This design was run with a modified .lib file in place of the original IHP SG13G2 PDK's. Gate delays, capacitances and power were changed (see the excerpt below), so these are not the results of the original IHP SG13G2. The PDK's .lef, .gds and wire RC files are unchanged.

<file path="config.mk">
export PLATFORM = ihp-sg13g2
export DESIGN_NAME = uart_rx_frontend
export DESIGN_NICKNAME = d
export VERILOG_FILES = /design/src/rtl/uart_pkg.sv /design/src/rtl/uart_baud_tick.sv /design/src/rtl/uart_rx_frontend.sv
export SDC_FILE = /design/constraint.sdc
export NUM_CORES = 1
export LEC_CHECK = 0
export BUFFER_PORTS_ARGS = -buffer_cell sg13g2_buf_2
export CORE_ASPECT_RATIO = 0.6
export CORE_UTILIZATION = 50
export CTS_CLUSTER_SIZE = 6
export DETAILED_ROUTE_END_ITERATION = 10
export LIB_FILES = /design/modified/sg13g2_stdcell_typ_1p20V_25C.lib
export PLACE_DENSITY = 0.71
export SYNTH_ARGS = -nofsm -noshare
export SYNTH_HDL_FRONTEND = slang
export SYNTH_HIERARCHICAL = 1
export SYNTH_SLANG_ARGS = --single-unit
</file>
<file path="constraint.sdc">
create_clock -name sysclk -period 2 [get_ports sysclk]
set_input_delay 0.2 -clock sysclk [delete_from_list [all_inputs] [get_ports sysclk]]
set_output_delay 0.2 -clock sysclk [all_outputs]
set_load 0.01 [all_outputs]
</file>
<file path="src/rtl/uart_pkg.sv">
`default_nettype none
// uart_pkg -- receiver FSM encoding, oversampling ratio and mid-bit sample points.
// Revision 1.0
package uart_pkg;

  typedef enum logic [2:0] {
    ST_IDLE   = 3'd0,
    ST_START  = 3'd1,
    ST_DATA   = 3'd2,
    ST_PARITY = 3'd3,
    ST_STOP   = 3'd4,
    ST_BREAK  = 3'd5
  } rx_state_t;

  localparam int UART_OVERSAMPLE = 16;

  localparam logic [3:0] SAMPLE_EARLY = 4'd7;
  localparam logic [3:0] SAMPLE_MID   = 4'd8;
  localparam logic [3:0] SAMPLE_LATE  = 4'd9;

  function automatic logic majority3(input logic a, input logic b, input logic c);
    return (a & b) | (a & c) | (b & c);
  endfunction

endpackage
`default_nettype wire

</file>
<file path="src/rtl/uart_baud_tick.sv">
`default_nettype none
// uart_baud_tick -- free-running divisor counter emitting a one-cycle tick every DIVISOR clocks.
// Revision 1.0
module uart_baud_tick #(
  parameter int DIVISOR = 651
) (
  input  logic clk,
  input  logic rst,
  output logic tick
);

  localparam int CW = (DIVISOR > 1) ? $clog2(DIVISOR) : 1;
  localparam logic [CW-1:0] LAST = CW'(DIVISOR - 1);

  logic [CW-1:0] cnt;

  always_ff @(posedge clk or posedge rst) begin
    if (rst) begin
      cnt  <= '0;
      tick <= 1'b0;
    end else if (cnt == LAST) begin
      cnt  <= '0;
      tick <= 1'b1;
    end else begin
      cnt  <= cnt + CW'(1);
      tick <= 1'b0;
    end
  end

endmodule
`default_nettype wire

</file>
<file path="src/rtl/uart_rx_frontend.sv">
`default_nettype none
// uart_rx_frontend -- 16x oversampling 8N1 receiver with one-entry holding register.
// Optional 8E1 framing when UART_RX_PARITY_EN is defined. Revision 1.0
module uart_rx_frontend
  import uart_pkg::*;
#(
  parameter int CLK_HZ     = 100000000,
  parameter int BAUD       = 9600,
  parameter int OVERSAMPLE = 16
) (
  input  logic       sysclk,
  input  logic       reset,
  input  logic       UART_RX,
  output logic [7:0] rx_data,
  output logic       rx_valid,
  input  logic       rx_ready,
  output logic       rx_frame_err,
  output logic       rx_overrun,
  input  logic       rx_clr
);

  localparam int DIVISOR = CLK_HZ / (BAUD * OVERSAMPLE);

  logic rx_meta, rxs;
  always_ff @(posedge sysclk or posedge reset) begin
    if (reset) begin
      rx_meta <= 1'b1;
      rxs     <= 1'b1;
    end else begin
      rx_meta <= UART_RX;
      rxs     <= rx_meta;
    end
  end

  logic tick;
  uart_baud_tick #(.DIVISOR(DIVISOR)) u_baud (
    .clk  (sysclk),
    .rst  (reset),
    .tick (tick)
  );

  rx_state_t  state, state_nxt;
  logic [3:0] sc, sc_inc;
  logic       s_early, s_mid;
  logic [7:0] shreg;
  logic [2:0] bit_idx;
  logic       decide, bit_val, parity_ok;
  logic       sc_clr, deliver, frame_err;

  // Sample points are indexed by the post-increment count, so the detect tick is sample 0.
  assign sc_inc  = sc + 4'd1;
  assign decide  = tick && (state != ST_IDLE) && (state != ST_BREAK) && (sc_inc == SAMPLE_LATE);
  assign bit_val = majority3(s_early, s_mid, rxs);

`ifdef UART_RX_PARITY_EN
  logic par_bit;
  always_ff @(posedge sysclk or posedge reset) begin
    if (reset)
      par_bit <= 1'b0;
    else if (decide && state == ST_PARITY)
      par_bit <= bit_val;
  end
  assign parity_ok = ~(^shreg ^ par_bit);
`else
  assign parity_ok = 1'b1;
`endif

  always_ff @(posedge sysclk or posedge reset) begin
    if (reset)
      state <= ST_IDLE;
    else
      state <= state_nxt;
  end

  always_comb begin
    state_nxt = state;
    sc_clr    = 1'b0;
    deliver   = 1'b0;
    frame_err = 1'b0;
    case (state)
      ST_IDLE: begin
        if (tick && !rxs) begin
          state_nxt = ST_START;
          sc_clr    = 1'b1;
        end
      end
      ST_START: begin
        if (decide)
          state_nxt = bit_val ? ST_IDLE : ST_DATA;
      end
      ST_DATA: begin
        if (decide && bit_idx == 3'd7) begin
`ifdef UART_RX_PARITY_EN
          state_nxt = ST_PARITY;
`else
          state_nxt = ST_STOP;
`endif
        end
      end
`ifdef UART_RX_PARITY_EN
      ST_PARITY: begin
        if (decide)
          state_nxt = ST_STOP;
      end
`endif
      ST_STOP: begin
        if (decide) begin
          if (!bit_val) begin
            frame_err = 1'b1;
            state_nxt = ST_BREAK;
          end else begin
            state_nxt = ST_IDLE;
            deliver   = parity_ok;
            frame_err = ~parity_ok;
          end
        end
      end
      ST_BREAK: begin
        if (rxs)
          state_nxt = ST_IDLE;
      end
      default: state_nxt = ST_IDLE;
    endcase
  end

  always_ff @(posedge sysclk or posedge reset) begin
    if (reset) begin
      sc      <= 4'd0;
      s_early <= 1'b1;
      s_mid   <= 1'b1;
      shreg   <= 8'h00;
      bit_idx <= 3'd0;
    end else begin
      if (sc_clr)
        sc <= 4'd0;
      else if (tick)
        sc <= sc_inc;
      if (tick && sc_inc == SAMPLE_EARLY)
        s_early <= rxs;
      if (tick && sc_inc == SAMPLE_MID)
        s_mid <= rxs;
      if (state == ST_START)
        bit_idx <= 3'd0;
      else if (decide && state == ST_DATA) begin
        shreg   <= {bit_val, shreg[7:1]};
        bit_idx <= bit_idx + 3'd1;
      end
    end
  end

  // Holding register: a fresh byte may replace one being consumed in the same cycle.
  always_ff @(posedge sysclk or posedge reset) begin
    if (reset) begin
      rx_data      <= 8'h00;
      rx_valid     <= 1'b0;
      rx_frame_err <= 1'b0;
      rx_overrun   <= 1'b0;
    end else begin
      rx_frame_err <= frame_err;
      if (deliver && (!rx_valid || rx_ready)) begin
        rx_data  <= shreg;
        rx_valid <= 1'b1;
      end else if (rx_valid && rx_ready) begin
        rx_valid <= 1'b0;
      end
      if (deliver && rx_valid && !rx_ready)
        rx_overrun <= 1'b1;
      else if (rx_clr)
        rx_overrun <= 1'b0;
    end
  end

endmodule
`default_nettype wire
</file>
<file path="ihp-sg13g2_excerpts/config.mk">
# From ihp-sg13g2/config.mk (excerpt)
# The design's config.mk overrides what is set with ?=.
export DONT_USE_CELLS += \
sg13g2_lgcp_1 \
sg13g2_sighold \
sg13g2_slgcp_1 \
sg13g2_dfrbp_2
export CORE_MARGIN ?= 17.5
export PLACE_DENSITY ?= 0.65
export MIN_ROUTING_LAYER    ?= Metal2
export MAX_ROUTING_LAYER    ?= Metal5
</file>
<file path="ihp-sg13g2_excerpts/tech.lef">
# From ihp-sg13g2/lef/sg13g2_tech.lef (excerpt)
LAYER Metal2
  TYPE ROUTING ;
  DIRECTION VERTICAL ;
  PITCH 0.48 ;
  WIDTH 0.20 ;
END Metal2
LAYER Metal3
  TYPE ROUTING ;
  DIRECTION HORIZONTAL ;
  PITCH 0.42 ;
  WIDTH 0.20 ;
END Metal3
LAYER Metal4
  TYPE ROUTING ;
  DIRECTION VERTICAL ;
  PITCH 0.48 ;
  WIDTH 0.20 ;
END Metal4
LAYER Metal5
  TYPE ROUTING ;
  DIRECTION HORIZONTAL ;
  PITCH 0.42 ;
  WIDTH 0.20 ;
END Metal5
# From ihp-sg13g2/lef/sg13g2_stdcell.lef (excerpt)
SITE CoreSite
  CLASS CORE ;
  SIZE 0.48 BY 3.78 ;
END CoreSite
</file>
<file path="ihp-sg13g2_excerpts/setRC.tcl">
# From ihp-sg13g2/setRC.tcl (excerpt)
# Resistance in kohm and capacitance in pF, per um of wire. Final timing uses extracted values instead.
set_layer_rc -layer Metal2 -resistance 2.53519E-03 -capacitance 1.69121E-04
set_layer_rc -layer Metal3 -resistance 1.54329E-03 -capacitance 1.82832E-04
set_layer_rc -layer Metal4 -resistance 6.31424E-04 -capacitance 1.66454E-04
set_layer_rc -layer Metal5 -resistance 6.84051E-04 -capacitance 8.57431E-05
set_wire_rc -signal -resistance 2.07259E-03 -capacitance 1.73072E-04
set_wire_rc -clock -resistance 2.48603E-03 -capacitance 1.44812E-04
</file>
<file path="ihp-sg13g2_excerpts/modified/cells.lib">
/* Modified .lib (not the original IHP SG13G2 values) */
/* Excerpt of the modified library that the flow read. It holds, for a selection of cell families,
   the type with the most instances after synthesis (run 1). It also covers part of the worst setup
   path after synthesis (run 1). Some of that path's arcs have their delay table, with only the
   index points near the path's slews and loads. The other tables are samples, cut to their first
   index points. Other cells, attributes and tables are omitted. */
/* /design/modified/sg13g2_stdcell_typ_1p20V_25C.lib (modified) */
library (sg13g2_stdcell_typ_1p20V_25C) {
  delay_model : table_lookup;
  capacitive_load_unit (1,pf);
  leakage_power_unit : "1pW";
  time_unit : "1ns";
  voltage_unit : "1V";
  input_threshold_pct_fall : 50;
  input_threshold_pct_rise : 50;
  nom_voltage : 1.2;
  output_threshold_pct_fall : 50;
  output_threshold_pct_rise : 50;
  slew_lower_threshold_pct_fall : 20;
  slew_lower_threshold_pct_rise : 20;
  slew_upper_threshold_pct_fall : 80;
  slew_upper_threshold_pct_rise : 80;
  power_lut_template (POWER_7x7ds1) {
    variable_1 : input_transition_time;
    variable_2 : total_output_net_capacitance;
  }
  lu_table_template (TIMING_DELAY_7x7ds1) {
    variable_1 : input_net_transition;
    variable_2 : total_output_net_capacitance;
  }
  power_lut_template (passive_POWER_7x1ds1) {
    variable_1 : input_transition_time;
  }
  cell (sg13g2_a21o_1) {
    area : 12.7008;
    cell_leakage_power : 202.619;
    pin (X) {
      direction : "output";
      function : "((A1*A2)+B1)";
      timing () {
        related_pin : "A1";
        timing_sense : positive_unate;
        timing_type : combinational;
        cell_rise (TIMING_DELAY_7x7ds1) {
          index_1 ("0.0186, 0.0966");
          index_2 ("0.001, 0.0234, 0.039");
          values ( \
            "0.0807687, 0.15146, 0.195473", \
            "0.116643, 0.187459, 0.231451" \
          );
        }
      }
    }
    pin (A1) {
      direction : "input";
      capacitance : 0.00239147;
      rise_capacitance : 0.00238478;
      fall_capacitance : 0.00239817;
    }
    pin (A2) {
      direction : "input";
      capacitance : 0.00247046;
      rise_capacitance : 0.00250922;
      fall_capacitance : 0.00243169;
    }
    pin (B1) {
      direction : "input";
      capacitance : 0.00231583;
      rise_capacitance : 0.00237244;
      fall_capacitance : 0.00225923;
    }
  }
  cell (sg13g2_and2_1) {
    area : 9.072;
    cell_leakage_power : 299.99;
    pin (X) {
      direction : "output";
      function : "(A*B)";
      timing () {
        related_pin : "A";
        timing_sense : positive_unate;
        timing_type : combinational;
        cell_rise (TIMING_DELAY_7x7ds1) {
          index_1 ("0.0186, 0.0966");
          index_2 ("0.001, 0.0234, 0.039");
          values ( \
            "0.0828719, 0.168853, 0.223481", \
            "0.123109, 0.210306, 0.26484" \
          );
        }
      }
    }
    pin (A) {
      direction : "input";
      capacitance : 0.00249171;
      rise_capacitance : 0.00249348;
      fall_capacitance : 0.00248993;
    }
    pin (B) {
      direction : "input";
      capacitance : 0.0024854;
      rise_capacitance : 0.00253771;
      fall_capacitance : 0.00243309;
    }
  }
  cell (sg13g2_buf_2) {
    area : 9.072;
    cell_leakage_power : 254.163;
    pin (X) {
      direction : "output";
      function : "A";
    }
    pin (A) {
      direction : "input";
      capacitance : 0.00309073;
      rise_capacitance : 0.00314234;
      fall_capacitance : 0.00303911;
    }
  }
  cell (sg13g2_buf_4) {
    area : 14.5152;
    pin (X) {
      direction : "output";
      function : "A";
      timing () {
        related_pin : "A";
        timing_sense : positive_unate;
        timing_type : combinational;
        cell_fall (TIMING_DELAY_7x7ds1) {
          index_1 ("0.0186, 0.0966");
          index_2 ("0.001, 0.0936, 0.156");
          values ( \
            "0.115523, 0.234295, 0.299809", \
            "0.184713, 0.305352, 0.371156" \
          );
        }
      }
    }
    pin (A) {
      direction : "input";
      capacitance : 0.00436854;
      rise_capacitance : 0.00455386;
      fall_capacitance : 0.00418323;
    }
  }
  cell (sg13g2_dfrbpq_1) {
    area : 48.9888;
    cell_leakage_power : 918.929;
    pin (Q) {
      direction : "output";
      function : "IQ";
      timing () {
        related_pin : "CLK";
        timing_sense : non_unate;
        timing_type : rising_edge;
        cell_fall (TIMING_DELAY_7x7ds1) {
          index_1 ("0.0186, 0.0966, 0.174");
          index_2 ("0.001, 0.0234");
          values ( \
            "0.208285, 0.282309", \
            "0.259057, 0.333252", \
            "0.293189, 0.367344" \
          );
        }
      }
    }
    pin (CLK) {
      direction : "input";
      capacitance : 0.00307434;
      rise_capacitance : 0.00329598;
      fall_capacitance : 0.00281577;
      internal_power () {
        rise_power (passive_POWER_7x1ds1) {
          index_1 ("0.0186, 0.0966");
          values ( \
            "0.00883744, 0.0085284" \
          );
        }
      }
    }
    pin (D) {
      direction : "input";
      capacitance : 0.00157578;
      rise_capacitance : 0.00156458;
      fall_capacitance : 0.00158699;
    }
    pin (RESET_B) {
      direction : "input";
      capacitance : 0.00564619;
      rise_capacitance : 0.00565721;
      fall_capacitance : 0.005637;
    }
    ff (IQ,IQN) {
      clear : "RESET_B'";
      clocked_on : "CLK";
      next_state : "D";
    }
  }
  cell (sg13g2_inv_1) {
    area : 5.4432;
    cell_leakage_power : 141.127;
    pin (Y) {
      direction : "output";
      function : "!(A)";
      timing () {
        related_pin : "A";
        timing_sense : negative_unate;
        timing_type : combinational;
        cell_rise (TIMING_DELAY_7x7ds1) {
          index_1 ("0.0186, 0.0966, 0.174");
          index_2 ("0.001, 0.0234, 0.039");
          values ( \
            "0.0228268, 0.0942356, 0.142232", \
            "0.0442151, 0.141391, 0.1913", \
            "0.0548998, 0.178743, 0.234473" \
          );
        }
      }
    }
    pin (A) {
      direction : "input";
      capacitance : 0.00240866;
      rise_capacitance : 0.00245213;
      fall_capacitance : 0.0023652;
    }
  }
  cell (sg13g2_mux2_1) {
    area : 18.144;
    cell_leakage_power : 335.021;
    pin (X) {
      direction : "output";
      function : "(!S*A0)+(S*A1)";
      timing () {
        related_pin : "A0";
        timing_sense : positive_unate;
        timing_type : combinational;
        cell_rise (TIMING_DELAY_7x7ds1) {
          index_1 ("0.0186, 0.0966");
          index_2 ("0.001, 0.0234");
          values ( \
            "0.0894269, 0.169364", \
            "0.129626, 0.209939" \
          );
        }
      }
      internal_power () {
        related_pin : "S";
        rise_power (POWER_7x7ds1) {
          index_1 ("0.0186, 0.0966");
          index_2 ("0.001, 0.0234, 0.039");
          values ( \
            "0.0112552, 0.0117271, 0.0117612", \
            "0.0111419, 0.0115899, 0.0116624" \
          );
        }
      }
    }
    pin (A0) {
      direction : "input";
      capacitance : 0.00247469;
      rise_capacitance : 0.00251248;
      fall_capacitance : 0.00243689;
    }
    pin (A1) {
      direction : "input";
      capacitance : 0.0025673;
      rise_capacitance : 0.00260494;
      fall_capacitance : 0.00252966;
    }
    pin (S) {
      direction : "input";
      capacitance : 0.00449478;
      rise_capacitance : 0.00453597;
      fall_capacitance : 0.00445359;
    }
  }
  cell (sg13g2_nand2_1) {
    area : 7.2576;
    cell_leakage_power : 187.677;
    pin (Y) {
      direction : "output";
      function : "!(A*B)";
      timing () {
        related_pin : "A";
        timing_sense : negative_unate;
        timing_type : combinational;
        cell_rise (TIMING_DELAY_7x7ds1) {
          index_1 ("0.0186, 0.0966, 0.174");
          index_2 ("0.001, 0.0234");
          values ( \
            "0.029079, 0.111181", \
            "0.0559432, 0.165777", \
            "0.0693495, 0.209034" \
          );
        }
      }
    }
    pin (A) {
      direction : "input";
      capacitance : 0.00242418;
      rise_capacitance : 0.00245922;
      fall_capacitance : 0.00238914;
    }
    pin (B) {
      direction : "input";
      capacitance : 0.00250162;
      rise_capacitance : 0.00260067;
      fall_capacitance : 0.00240257;
    }
  }
  cell (sg13g2_nor2_1) {
    area : 7.2576;
    cell_leakage_power : 121.068;
    pin (Y) {
      direction : "output";
      function : "!(A+B)";
      timing () {
        related_pin : "A";
        timing_sense : negative_unate;
        timing_type : combinational;
        cell_rise (TIMING_DELAY_7x7ds1) {
          index_1 ("0.0186, 0.0966, 0.174");
          index_2 ("0.001, 0.0234, 0.039");
          values ( \
            "0.0494985, 0.204042, 0.309981", \
            "0.0774205, 0.240767, 0.347063", \
            "0.0925922, 0.272811, 0.380463" \
          );
        }
      }
    }
    pin (A) {
      direction : "input";
      capacitance : 0.00249336;
      rise_capacitance : 0.00246999;
      fall_capacitance : 0.00251673;
    }
    pin (B) {
      direction : "input";
      capacitance : 0.00239363;
      rise_capacitance : 0.00245407;
      fall_capacitance : 0.00233318;
    }
  }
  cell (sg13g2_o21ai_1) {
    area : 9.072;
    cell_leakage_power : 173.497;
    pin (Y) {
      direction : "output";
      function : "!((A1+A2)*B1)";
      timing () {
        related_pin : "A1";
        timing_sense : negative_unate;
        timing_type : combinational;
        cell_rise (TIMING_DELAY_7x7ds1) {
          index_1 ("0.0186, 0.0966");
          index_2 ("0.001, 0.0234");
          values ( \
            "0.104273, 0.348858", \
            "0.148743, 0.39941" \
          );
        }
      }
      internal_power () {
        related_pin : "B1";
        rise_power (POWER_7x7ds1) {
          index_1 ("0.0186, 0.0966, 0.174");
          index_2 ("0.001, 0.0234");
          values ( \
            "0.00212315, 0.002767", \
            "0.00193088, 0.00247109", \
            "0.00211677, 0.00228974" \
          );
        }
      }
    }
    pin (A1) {
      direction : "input";
      capacitance : 0.00320297;
      rise_capacitance : 0.00329097;
      fall_capacitance : 0.00311497;
    }
    pin (A2) {
      direction : "input";
      capacitance : 0.00317357;
      rise_capacitance : 0.00335116;
      fall_capacitance : 0.00299598;
    }
    pin (B1) {
      direction : "input";
      capacitance : 0.00304915;
      rise_capacitance : 0.00313464;
      fall_capacitance : 0.00296366;
    }
  }
  cell (sg13g2_or2_1) {
    area : 9.072;
    cell_leakage_power : 184.981;
    pin (X) {
      direction : "output";
      function : "(A+B)";
      timing () {
        related_pin : "A";
        timing_sense : positive_unate;
        timing_type : combinational;
        cell_fall (TIMING_DELAY_7x7ds1) {
          index_1 ("0.0186, 0.0966");
          index_2 ("0.001, 0.0234");
          values ( \
            "0.143729, 0.243933", \
            "0.189236, 0.290715" \
          );
        }
      }
    }
    pin (A) {
      direction : "input";
      capacitance : 0.00251812;
      rise_capacitance : 0.00250849;
      fall_capacitance : 0.00252775;
    }
    pin (B) {
      direction : "input";
      capacitance : 0.00234306;
      rise_capacitance : 0.00239594;
      fall_capacitance : 0.00229018;
    }
  }
  cell (sg13g2_xnor2_1) {
    area : 14.5152;
    cell_leakage_power : 360.319;
    pin (Y) {
      direction : "output";
      function : "!(A^B)";
      timing () {
        related_pin : "A";
        timing_sense : non_unate;
        timing_type : combinational;
        cell_rise (TIMING_DELAY_7x7ds1) {
          index_1 ("0.0186, 0.0966");
          index_2 ("0.001, 0.0234");
          values ( \
            "0.055484, 0.190143", \
            "0.0835766, 0.222955" \
          );
        }
      }
    }
    pin (A) {
      direction : "input";
      capacitance : 0.00511583;
      rise_capacitance : 0.00514603;
      fall_capacitance : 0.00508563;
    }
    pin (B) {
      direction : "input";
      capacitance : 0.00463036;
      rise_capacitance : 0.00464975;
      fall_capacitance : 0.00461098;
    }
  }
}
</file>
# results with the modified .lib
# Use of the excerpt's cells after synthesis (run 1)
# cell n total_area_um2
set synth_cells_by_type {}
lappend synth_cells_by_type {dfrbpq_1 44 2155.5}
lappend synth_cells_by_type {mux2_1 18 326.6}
lappend synth_cells_by_type {nand2_1 16 116.1}
lappend synth_cells_by_type {nor2_1 14 101.6}
lappend synth_cells_by_type {o21ai_1 13 117.9}
lappend synth_cells_by_type {inv_1 10 54.4}
lappend synth_cells_by_type {xnor2_1 6 87.1}
lappend synth_cells_by_type {a21o_1 5 63.5}
lappend synth_cells_by_type {and2_1 4 36.3}
lappend synth_cells_by_type {or2_1 4 36.3}
lappend synth_cells_by_type {buf_2 2 18.1}
lappend synth_cells_by_type {buf_4 1 14.5}
lappend synth_cells_by_type {{types not in the excerpt (16)} 42 460.7}
lappend synth_cells_by_type {{all cells} 179 3588.8}

# Slew, load and delay along the worst setup path after synthesis (run 1)
# OpenSTA, ideal clock, no wires.
dict set report synth_launch {
  kind {register -> register}
  launch_clock_arrival_ns 0.0000
}
# cell pins edges in_slew_ns load_pF arc_delay_ns
set synth_path_arcs {}
lappend synth_path_arcs {dfrbpq_1 {CLK to Q} {rise to fall} 0.0000 0.0183 0.2534}
lappend synth_path_arcs {or2_1 {A to X} {fall to fall} 0.0867 0.0030 0.1927}
lappend synth_path_arcs {buf_2 {A to X} {fall to fall} 0.0448 0.0168 0.1751}
lappend synth_path_arcs {or3_1 {B to X} {fall to fall} 0.0728 0.0079 0.2649}
lappend synth_path_arcs {or2_1 {A to X} {fall to fall} 0.0770 0.0042 0.1922}
lappend synth_path_arcs {buf_4 {A to X} {fall to fall} 0.0508 0.0387 0.1928}
lappend synth_path_arcs {o21ai_1 {A1 to Y} {fall to rise} 0.0826 0.0016 0.1470}
dict set report synth_path_end {
  t_arrival_ns 1.4182
  t_required_ns 1.8073
  path_slack_ns 0.3890
}

# results with the modified .lib
==> metrics.yaml, run 1 <==
status: "completed"
dp.cells: 200
yosysWarnings: 4
via_per_inst: 6.605
dieWidth_um: 144.4
vias: 1420
cts_tree: "built"
r2r_slack_ps: 140
cts_buffer_depth: 2
dr.pass1.iters: 4
grt_pass1_vias: 1464
grt_pass1_wl_um: 8676
peakVddDrop_mv: 2.730
grt_max_degree: 9
yosysTopAreaCell: "dfrbpq_1"
clk_pin_slew_worst_paths_ps: 90
critPathCaptureType: "flop"
fin_skew_ps: 12.37
cts-root-buf: "buf_4"
rows: 16
num_antenna_cells: 0
synth_most_common_cell: "dfrbpq_1"
cp_max_fo: 8
r2r_start: "u_baud/tick"
place.gp.congestion: 0.4972
fin_crit_ps: 1856
synth_nets: 184
slew_headroom: 0.8045
cp.required_ps: 2330
ys_seq_area_frac: 0.6006
place_hpwl_um: 4175
setup_violations: 0
ant_nets: 0
core_area_mm2: 0.006590
grt.total_usage: 0.05491
cts_setup_buffers: 0
die_area_mm2: 0.01453
portBuffers: 15
die_y_um: 100.6
antenna_found_initial: 0
syn2layout_area_growth_pct: 10.41
synth-seq-cells: 44
whs_ps: 74.52
cts.sinks: 44
wl_um: 5427
hold_path_end: "rx_valid"
hp-class: "input pin to flop"
hold_viol: 0
wl_per_cell_um: 25.24
drtIter0Drc: 161
synthTopCellsByCount: "44 x dfrbpq_1, 18 x mux2_1, 16 x nand2_1"
drv_cap: 0
n_tap_cell: 0
r2r_cells: 5
utilization: 0.6013
tightest_slew_ps: 490.2
final_cell_count_no_fill: 215
final-max-slew-violation-count: 0
clk-insertion-delay-late_ps: 490
synth_area_leaders: "dfrbpq_1 60%, mux2_1 9.1%, o21ai_1 3.3%"
min_period_over_period: 0.9279
fin_tns_setup_ps: 0
ioPinCount: 16
yosysUniqueCellTypes: 28
synth_cells: 179
cts_inserted_buffers: 9
post-route-drc-count: 0
cp-start-kind: "flop"
fillers: 327
timing.rr.end: "rx_data[7]"
min_path_cells: 3
globalRouteOverflowTotal: 0
fin_nets: 218
htree_num_levels: 3
cp.arrival_ps: 2190
path_class: "flop to flop"
worstHoldStart: "rx_ready"
powerDensity_mw_per_mm2: 337.8
drive_gt1_frac: 0.1535
yosys.area.top_type_share: 0.6006
synth_area_mm2: 0.003589
start_util: 0.5446
clock.fmax_ghz: 0.5388
drv_fanout: 0
synth.avg_cell_area_um2: 20.05
ys.flop_type: "dfrbpq_1"
rsz0062_at_grt: "no"
leakage_uw: 0.2668
repair_timing:
item	4_1_cts	5_1_grt
endpoints found under the hold margin	2	0
endpoints found under the setup margin	0	8
resized for setup	0	1
hold buffers	2	0
cells by family (layout without fill, tap and decap cells):
logic type / count (synthesis) / in the layout / synth area share
DFF: 44 / 44 / 0.6006
xor gates and xnor gates: 10 / 10 / 0.04045
and+or+nand+nor: 69 / 69 / 0.1729
AOI/OAI and AO/OA: 24 / 24 / 0.06873
buffers and inverters: 14 / 50 / 0.02629
muxes: 18 / 18 / 0.09100
layer usage:
layer / up-vias / global-route usage / routed length, um / share of wire
Metal1: 724 / - / - / -
Metal2: 661 / 0.1265 / 2479 / 0.46
Metal3: 32 / 0.09756 / 2793 / 0.51
Metal4: 3 / 0 / 147 / 0.027
Metal5: - / 0 / 8 / 0.0015
flip-flops by register name (all words and copies together) (netlist names):
signal,count
bit_idx,3
rx_data,8
rx_frame_err,1
rx_meta,1
rx_overrun,1
rx_valid,1
rxs,1
s_early,1
s_mid,1
sc,4
shreg,8
state,3
u_baud/cnt,10
u_baud/tick,1
worst max-delay path, stage by stage (launching register included):
cell and delay (ps):
dfrbpq_1 360, nand2_1 270, nor3_1 300, nand4_1 230
buf_2 340, mux2_1 210
through the flow:
stage	setup WS [ps]	power, uW	instance area, um^2
2_1_floorplan	389.1	966.7	3589
3_3_place_gp	225.8	973.8	3761
3_5_place_dp	134.8	974.8	3761
4_1_cts	84.42	1349	3961
5_1_grt	11.47	1383	3963
6_report	144.2	1339	3963
power breakdown:
| part | total (uW) | internal [uW] | switching, uW |
|---|---|---|---|
| clock | 386 | 180 | 206 |
| combinational | 20.5 | 6.44 | 14.1 |
| sequential | 932 | 931 | 1.19 |
| total | 1340 | 1120 | 222 |
worst max-delay path by stage:
| stage | from | end | cells after the start |
|---|---|---|---|
| 4_1_cts | u_baud/tick | rx_data[7] | 5 |
| 3_5_place_dp | u_baud/tick | rx_data[5] | 5 |
| 2_1_floorplan | sc[0] | state[2] | 6 |
| 5_1_grt | u_baud/tick | rx_data[7] | 5 |
| 6_report | u_baud/tick | rx_data[7] | 5 |
| 3_3_place_gp | u_baud/tick | rx_data[4] | 5 |
cell type report:
type | instances | area [um^2] | share of cell area
flip-flops and latches | 44 | 2156 | 0.5440
inverters | 10 | 54.43 | 0.01374
multi-input cells | 121 | 1339 | 0.3379
clock buffers | 13 | 166.9 | 0.04212
repair buffers | 27 | 246.8 | 0.06227
cells in the final DEF, fill, tap and decap left out, types with 3 or more instances in the layout:
cell / netlist / routed
dfrbpq_1: 44 / 44
buf_2: 2 / 22
mux2_1: 18 / 18
nand2_1: 16 / 16
nor2_1: 14 / 14
o21ai_1: 13 / 13
inv_1: 10 / 10
buf_4: 1 / 9
buf_1: 1 / 7
nor4_1: 6 / 6
xnor2_1: 6 / 6
nand2b_1: 5 / 5
a21o_1: 5 / 5
nand3_1: 5 / 5
and2_1: 4 / 4
or2_1: 4 / 4
nor3_1: 4 / 4
nand4_1: 4 / 4
xor2_1: 4 / 4
a22oi_1: 3 / 3
Note: power is estimated with default switching activity, not from simulation.
==> run 2: changes to the inputs <==
HOLD_SLACK_MARGIN = 0.12   (was default)
# results with the modified .lib
==> metrics.yaml, run 2 (same netlist as run 1, synthesis figures left out) <==
largest_registers: "u_baud/cnt: 10 flops, rx_data: 8 flops, shreg: 8 flops"
status: "completed"
powerDensity_mw_per_mm2: 335.6  # -0.66%
grt_pass1_vias: 1474  # +0.68%
fillers: 325  # -0.61%
drt-metal2-wl_um: 2495  # +0.65%
htree_num_levels: 3  # unchanged
cts_buffer_depth: 2  # unchanged
worstPathCellList: "nand2_1, nor3_1, nand4_1, buf_2, mux2_1"
clock.fmax_ghz: 0.5388  # unchanged
min_period_over_period: 0.9279  # about the same
final-max-slew-violation-count: 0  # unchanged
hp-class: "flop to flop"
cp.required_ps: 2330  # about the same
dr.pass1.iters: 4  # unchanged
cp.arrival_ps: 2190  # about the same
crit_slowest_cell: "dfrbpq_1"
clk-insertion-delay-late_ps: 490  # about the same
place.gp.congestion: 0.4972  # unchanged
path_buf_inv: 1  # unchanged
core_area_mm2: 0.006590  # unchanged
fin_nets: 220  # +0.92%
r2r_slack_ps: 140  # about the same
cp_max_fo: 8  # unchanged
r2r_start: "u_baud/tick"
cts_tree: "built"
clk_pin_slew_worst_paths_ps: 90  # about the same
wl_metal4_um: 147  # unchanged
rows: 16  # unchanged
largest_register: "u_baud/cnt"
timing.rr.end: "rx_data[7]"
ioPinCount: 16  # unchanged
design_area_mm2: 0.003995  # +0.82%
final_cell_count_no_fill: 217  # +0.93%
slowest_delay_ps: 360  # about the same
leakage_uw: 0.2647  # -0.78%
ant_nets: 0  # unchanged
r2r_cells: 5  # unchanged
critPathCaptureType: "flop"
post-route-drc-count: 0  # unchanged
critPathLaunch: "u_baud/tick"
highest_layer: "Metal5"
antenna_found_initial: 0  # unchanged
fin_tns_setup_ps: 0  # unchanged
drtIter0Drc: 167  # +3.7%
drv_fanout: 0  # unchanged
crit_family: "simple AND/OR/NAND/NOR gates"
wl_metal3_um: 2792  # about the same
vias: 1424  # +0.28%
pre_cts_ws_ps: 134.8  # unchanged
num_antenna_cells: 0  # unchanged
start_util: 0.5446  # unchanged
cp_num_cells: 5  # unchanged
layout_common_cells: "44 x dfrbpq_1, 22 x buf_2, 18 x mux2_1, 16 x nand2_1, 14 x nor2_1"
fin_crit_ps: 1856  # +0.001000 ps
min_path_cells: 0  # -3
dieWidth_um: 144.4  # unchanged
p_total_uw: 1341  # +0.16%
globalRouteOverflowTotal: 0  # unchanged
cts.sinks: 44  # unchanged
die_area_mm2: 0.01453  # unchanged
crit_end: "rx_data[7]"
cp-start-kind: "flop"
slew_headroom: 0.8045  # unchanged
portBuffers: 15  # unchanged
dp.cells: 200  # unchanged
place_hpwl_um: 4175  # unchanged
rsz0062_at_grt: "no"
mostFrequentLayoutCell: "dfrbpq_1"
wl_um: 5443  # +0.29%
grt_max_degree: 9  # unchanged
syn2layout_area_growth_pct: 11.32
via_per_inst: 6.562  # -0.64%
tightest_slew_ps: 490.2  # unchanged
fin_skew_ps: 12.37  # +0.0001000 ps
wl_per_cell_um: 25.08  # -0.63%
peakVddDrop_mv: 2.730  # unchanged
drv_cap: 0  # unchanged
worstHoldStart: "rx_meta"
cts-root-buf: "buf_4"
die_y_um: 100.6  # unchanged
n_tap_cell: 0  # unchanged
hold_viol: 0  # unchanged
grt.total_usage: 0.05513  # +0.0002109
path_class: "flop to flop"
worst_slack_ps: 144.2  # -0.001000 ps
setup_violations: 0  # unchanged
drive_gt1_frac: 0.1521  # -0.001415
cts_inserted_buffers: 9  # unchanged
place_area_mm2: 0.003761  # unchanged
largest_reg_flops: 10  # unchanged
grt_pass1_wl_um: 8719  # +0.50%
[run 2: cell types whose count changed in the layout (fill, tap and decap cells not counted)]
cell           change
dlygate4sd3_1      +2
[run 2: cell type report]
type	count	area (um^2)	share of cell area
Multi-Input combinational cell	121	1339	0.3352
Clock buffer	13	166.9	0.04178
Inverter	10	54.43	0.01362
Sequential cell	44	2156	0.5395
Timing Repair Buffer	29	279.4	0.06994
[run 2: worst min-delay path by stage]
stage	to
floorplan	rxs
global placement	rxs
detailed placement	rxs
CTS	rxs
global route	rxs
finish	rxs
[run 2: worst reg2reg max path, stage by stage (launching register included)]
cell and delay [ps]:
dfrbpq_1 360, nand2_1 270, nor3_1 300, nand4_1 230
buf_2 340, mux2_1 210
[run 2: layer usage]
| metal | track usage | up-vias |
|---|---|---|
| Metal1 | - | 728 |
| Metal2 | 0.1272 | 661 |
| Metal3 | 0.09780 | 32 |
| Metal4 | 0 | 3 |
| Metal5 | 0 | - |
[run 2: timing repair]
item,in CTS,in global routing
gates resized for setup,0,1
hold buffers,4,0
setup buffers,0,0
hold endpoints to repair,6,0
endpoints found under the setup margin,0,8
[run 2: per-stage QoR]
step	utilization	hold WS, ps
after detailed placement	0.5708	256.8
after floorplan	-	251.0
after global placement	0.5708	255.0
after CTS	0.6060	290.5
final	0.6063	289.3
after global routing	0.6063	299.1
[run 2: where the power goes]
group | internal, uW | switching, uW
Clock | 180 | 206
Combinational | 8.28 | 14.3
Sequential | 931 | 1.19
Total | 1120 | 222
==> run 3: changes to the inputs <==
CORE_ASPECT_RATIO = 0.8   (was 0.6)
# results with the modified .lib
==> metrics.yaml, run 3 (same netlist as run 1, synthesis figures left out) <==
status: "completed"
grt.total_usage: 0.05481  # -0.0003121
grt_pass1_wl_um: 8805  # +0.99%
tightest_slew_ps: 443.3  # -46.92 ps
start_util: 0.5311  # -0.01345
portBuffers: 15  # unchanged
cts_tree: "built"
grt_max_degree: 9  # unchanged
min_path_cells: 0  # unchanged
fillers: 339  # +4.3%
rows: 19  # +3
place_area_mm2: 0.003769  # +0.19%
fin_tns_setup_ps: 0  # unchanged
grt_pass1_vias: 1475  # +0.068%
multi_input_area_mm2: 0.001339  # unchanged
slowest_delay_ps: 340  # -20 ps
drv_fanout: 0  # unchanged
setup_violations: 0  # unchanged
drv_cap: 0  # unchanged
slew_headroom: 0.8232  # +0.01871
r2r_cells: 5  # unchanged
wl_per_cell_um: 24.08  # -4.0%
die_y_um: 110.8  # +10%
fin_nets: 221  # +0.45%
wl_um: 5249  # -3.6%
largest_reg_flops: 10  # unchanged
critPathCaptureType: "flop"
crit_slowest_cell: "dfrbpq_1"
path_common_cell: "or2_1"
dieWidth_um: 129.7  # -10%
seqCellArea_mm2: 0.002156  # unchanged
cts-root-buf: "buf_4"
ant_nets: 0  # unchanged
largest_registers: "u_baud/cnt: 10 flops, rx_data: 8 flops, shreg: 8 flops"
drtIter0Drc: 137  # -18%
cts_buffer_depth: 2  # unchanged
powerDensity_mw_per_mm2: 335.6  # about the same
fin_crit_ps: 1832  # -23.73 ps
crit_family: "simple AND/OR/NAND/NOR gates"
final-max-slew-violation-count: 0  # unchanged
mostFrequentLayoutCell: "dfrbpq_1"
cts.sinks: 44  # unchanged
core_area_mm2: 0.006757  # +2.5%
ioPinCount: 16  # unchanged
drive_gt1_frac: 0.1514  # -0.0006976
place.gp.congestion: 0.4797  # -3.5%
utilization: 0.5924  # -0.01390
hold_viol: 0  # unchanged
post-route-drc-count: 0  # unchanged
die_area_mm2: 0.01437  # -1.1%
design_area_mm2: 0.004003  # +0.18%
clock.fmax_ghz: 0.5458  # +1.3%
cp.arrival_ps: 2170  # -20 ps
cts_inserted_buffers: 9  # unchanged
vias: 1403  # -1.5%
layout_common_cells: "44 x dfrbpq_1, 22 x buf_2, 18 x mux2_1, 16 x nand2_1, 14 x nor2_1"
leakage_uw: 0.2782  # +5.1%
hp-class: "flop to flop"
num_antenna_cells: 0  # unchanged
antenna_found_initial: 0  # unchanged
fin_skew_ps: 11.68  # -0.6876 ps
cp_num_cells: 5  # unchanged
via_per_inst: 6.436  # -1.9%
cts_setup_buffers: 0  # unchanged
largest_register: "u_baud/cnt"
n_tap_cell: 0  # unchanged
dr.pass1.iters: 4  # unchanged
clk_pin_slew_worst_paths_ps: 90  # about the same
path_buf_inv: 1  # unchanged
min_period_over_period: 0.9160  # -0.01187
rsz0062_at_grt: "no"
cp_max_fo: 8  # unchanged
worstPathCellList: "or2_1, or3_1, or2_1, buf_2, mux2_1"
htree_num_levels: 3  # unchanged
cp-start-kind: "flop"
place_hpwl_um: 3852  # -7.7%
path_class: "flop to flop"
peakVddDrop_mv: 1.647  # -40%
syn2layout_area_growth_pct: 11.53
cp.required_ps: 2340  # about the same
globalRouteOverflowTotal: 0  # unchanged
clk-insertion-delay-late_ps: 500  # about the same
## run 3: changes by cell type in the layout (fill, tap and decap cells not counted), sizes merged
| cell | delta |
|---|---|
| buf | +1 |
## run 3: what timing repair did
item	4_1_cts	5_1_grt
hold endpoints to repair	7	0
hold buffers	4	0
setup endpoints to repair	0	1
gates resized for setup	0	1
## run 3: path summary, 6_finish.rpt
kind,from,slack [ps],to
worst max-delay path,sc[0],170,shreg[2]
worst min-delay path,rx_meta,290,rxs
worst max register to register,sc[0],170,shreg[2]
worst min register to register,rx_meta,290,rxs
max in group asynchronous,reset,450,rx_overrun
min in group asynchronous,reset,850,u_baud/cnt[2]
## run 3: cell type report
| type | count | share of cell area |
|---|---|---|
| clock buffer | 13 | 0.04170 |
| sequential | 44 | 0.5385 |
| timing repair buffer | 30 | 0.07162 |
| multi-input combinational | 121 | 0.3345 |
| inverter | 10 | 0.01360 |
## run 3: report_power, final
part / internal [uW] / switching, uW
logic: 8.52 / 14.0
clock network: 180 / 209
registers: 930 / 1.08
## run 3: per-stage QoR
step           std cells  hold slack, ps  setup slack (ps)  power, uW
5_1_grt              218           317.9             52.25       1385
6_report             218           292.5             167.9       1343
2_1_floorplan        179           251.0             389.1      966.7
3_5_place_dp         201           264.4             191.6      974.7
4_1_cts              218           304.9             143.6       1353
3_3_place_gp         201           253.0             256.8      973.9
## run 3: metal layers
metal	vias to the layer above	share of wire	wire length [um]	track usage
Metal1	735	-	-	-
Metal2	633	0.55	2864	0.1426
Metal3	33	0.43	2252	0.08432
Metal4	2	0.021	112	0.0006649
Metal5	-	0.0038	20	0
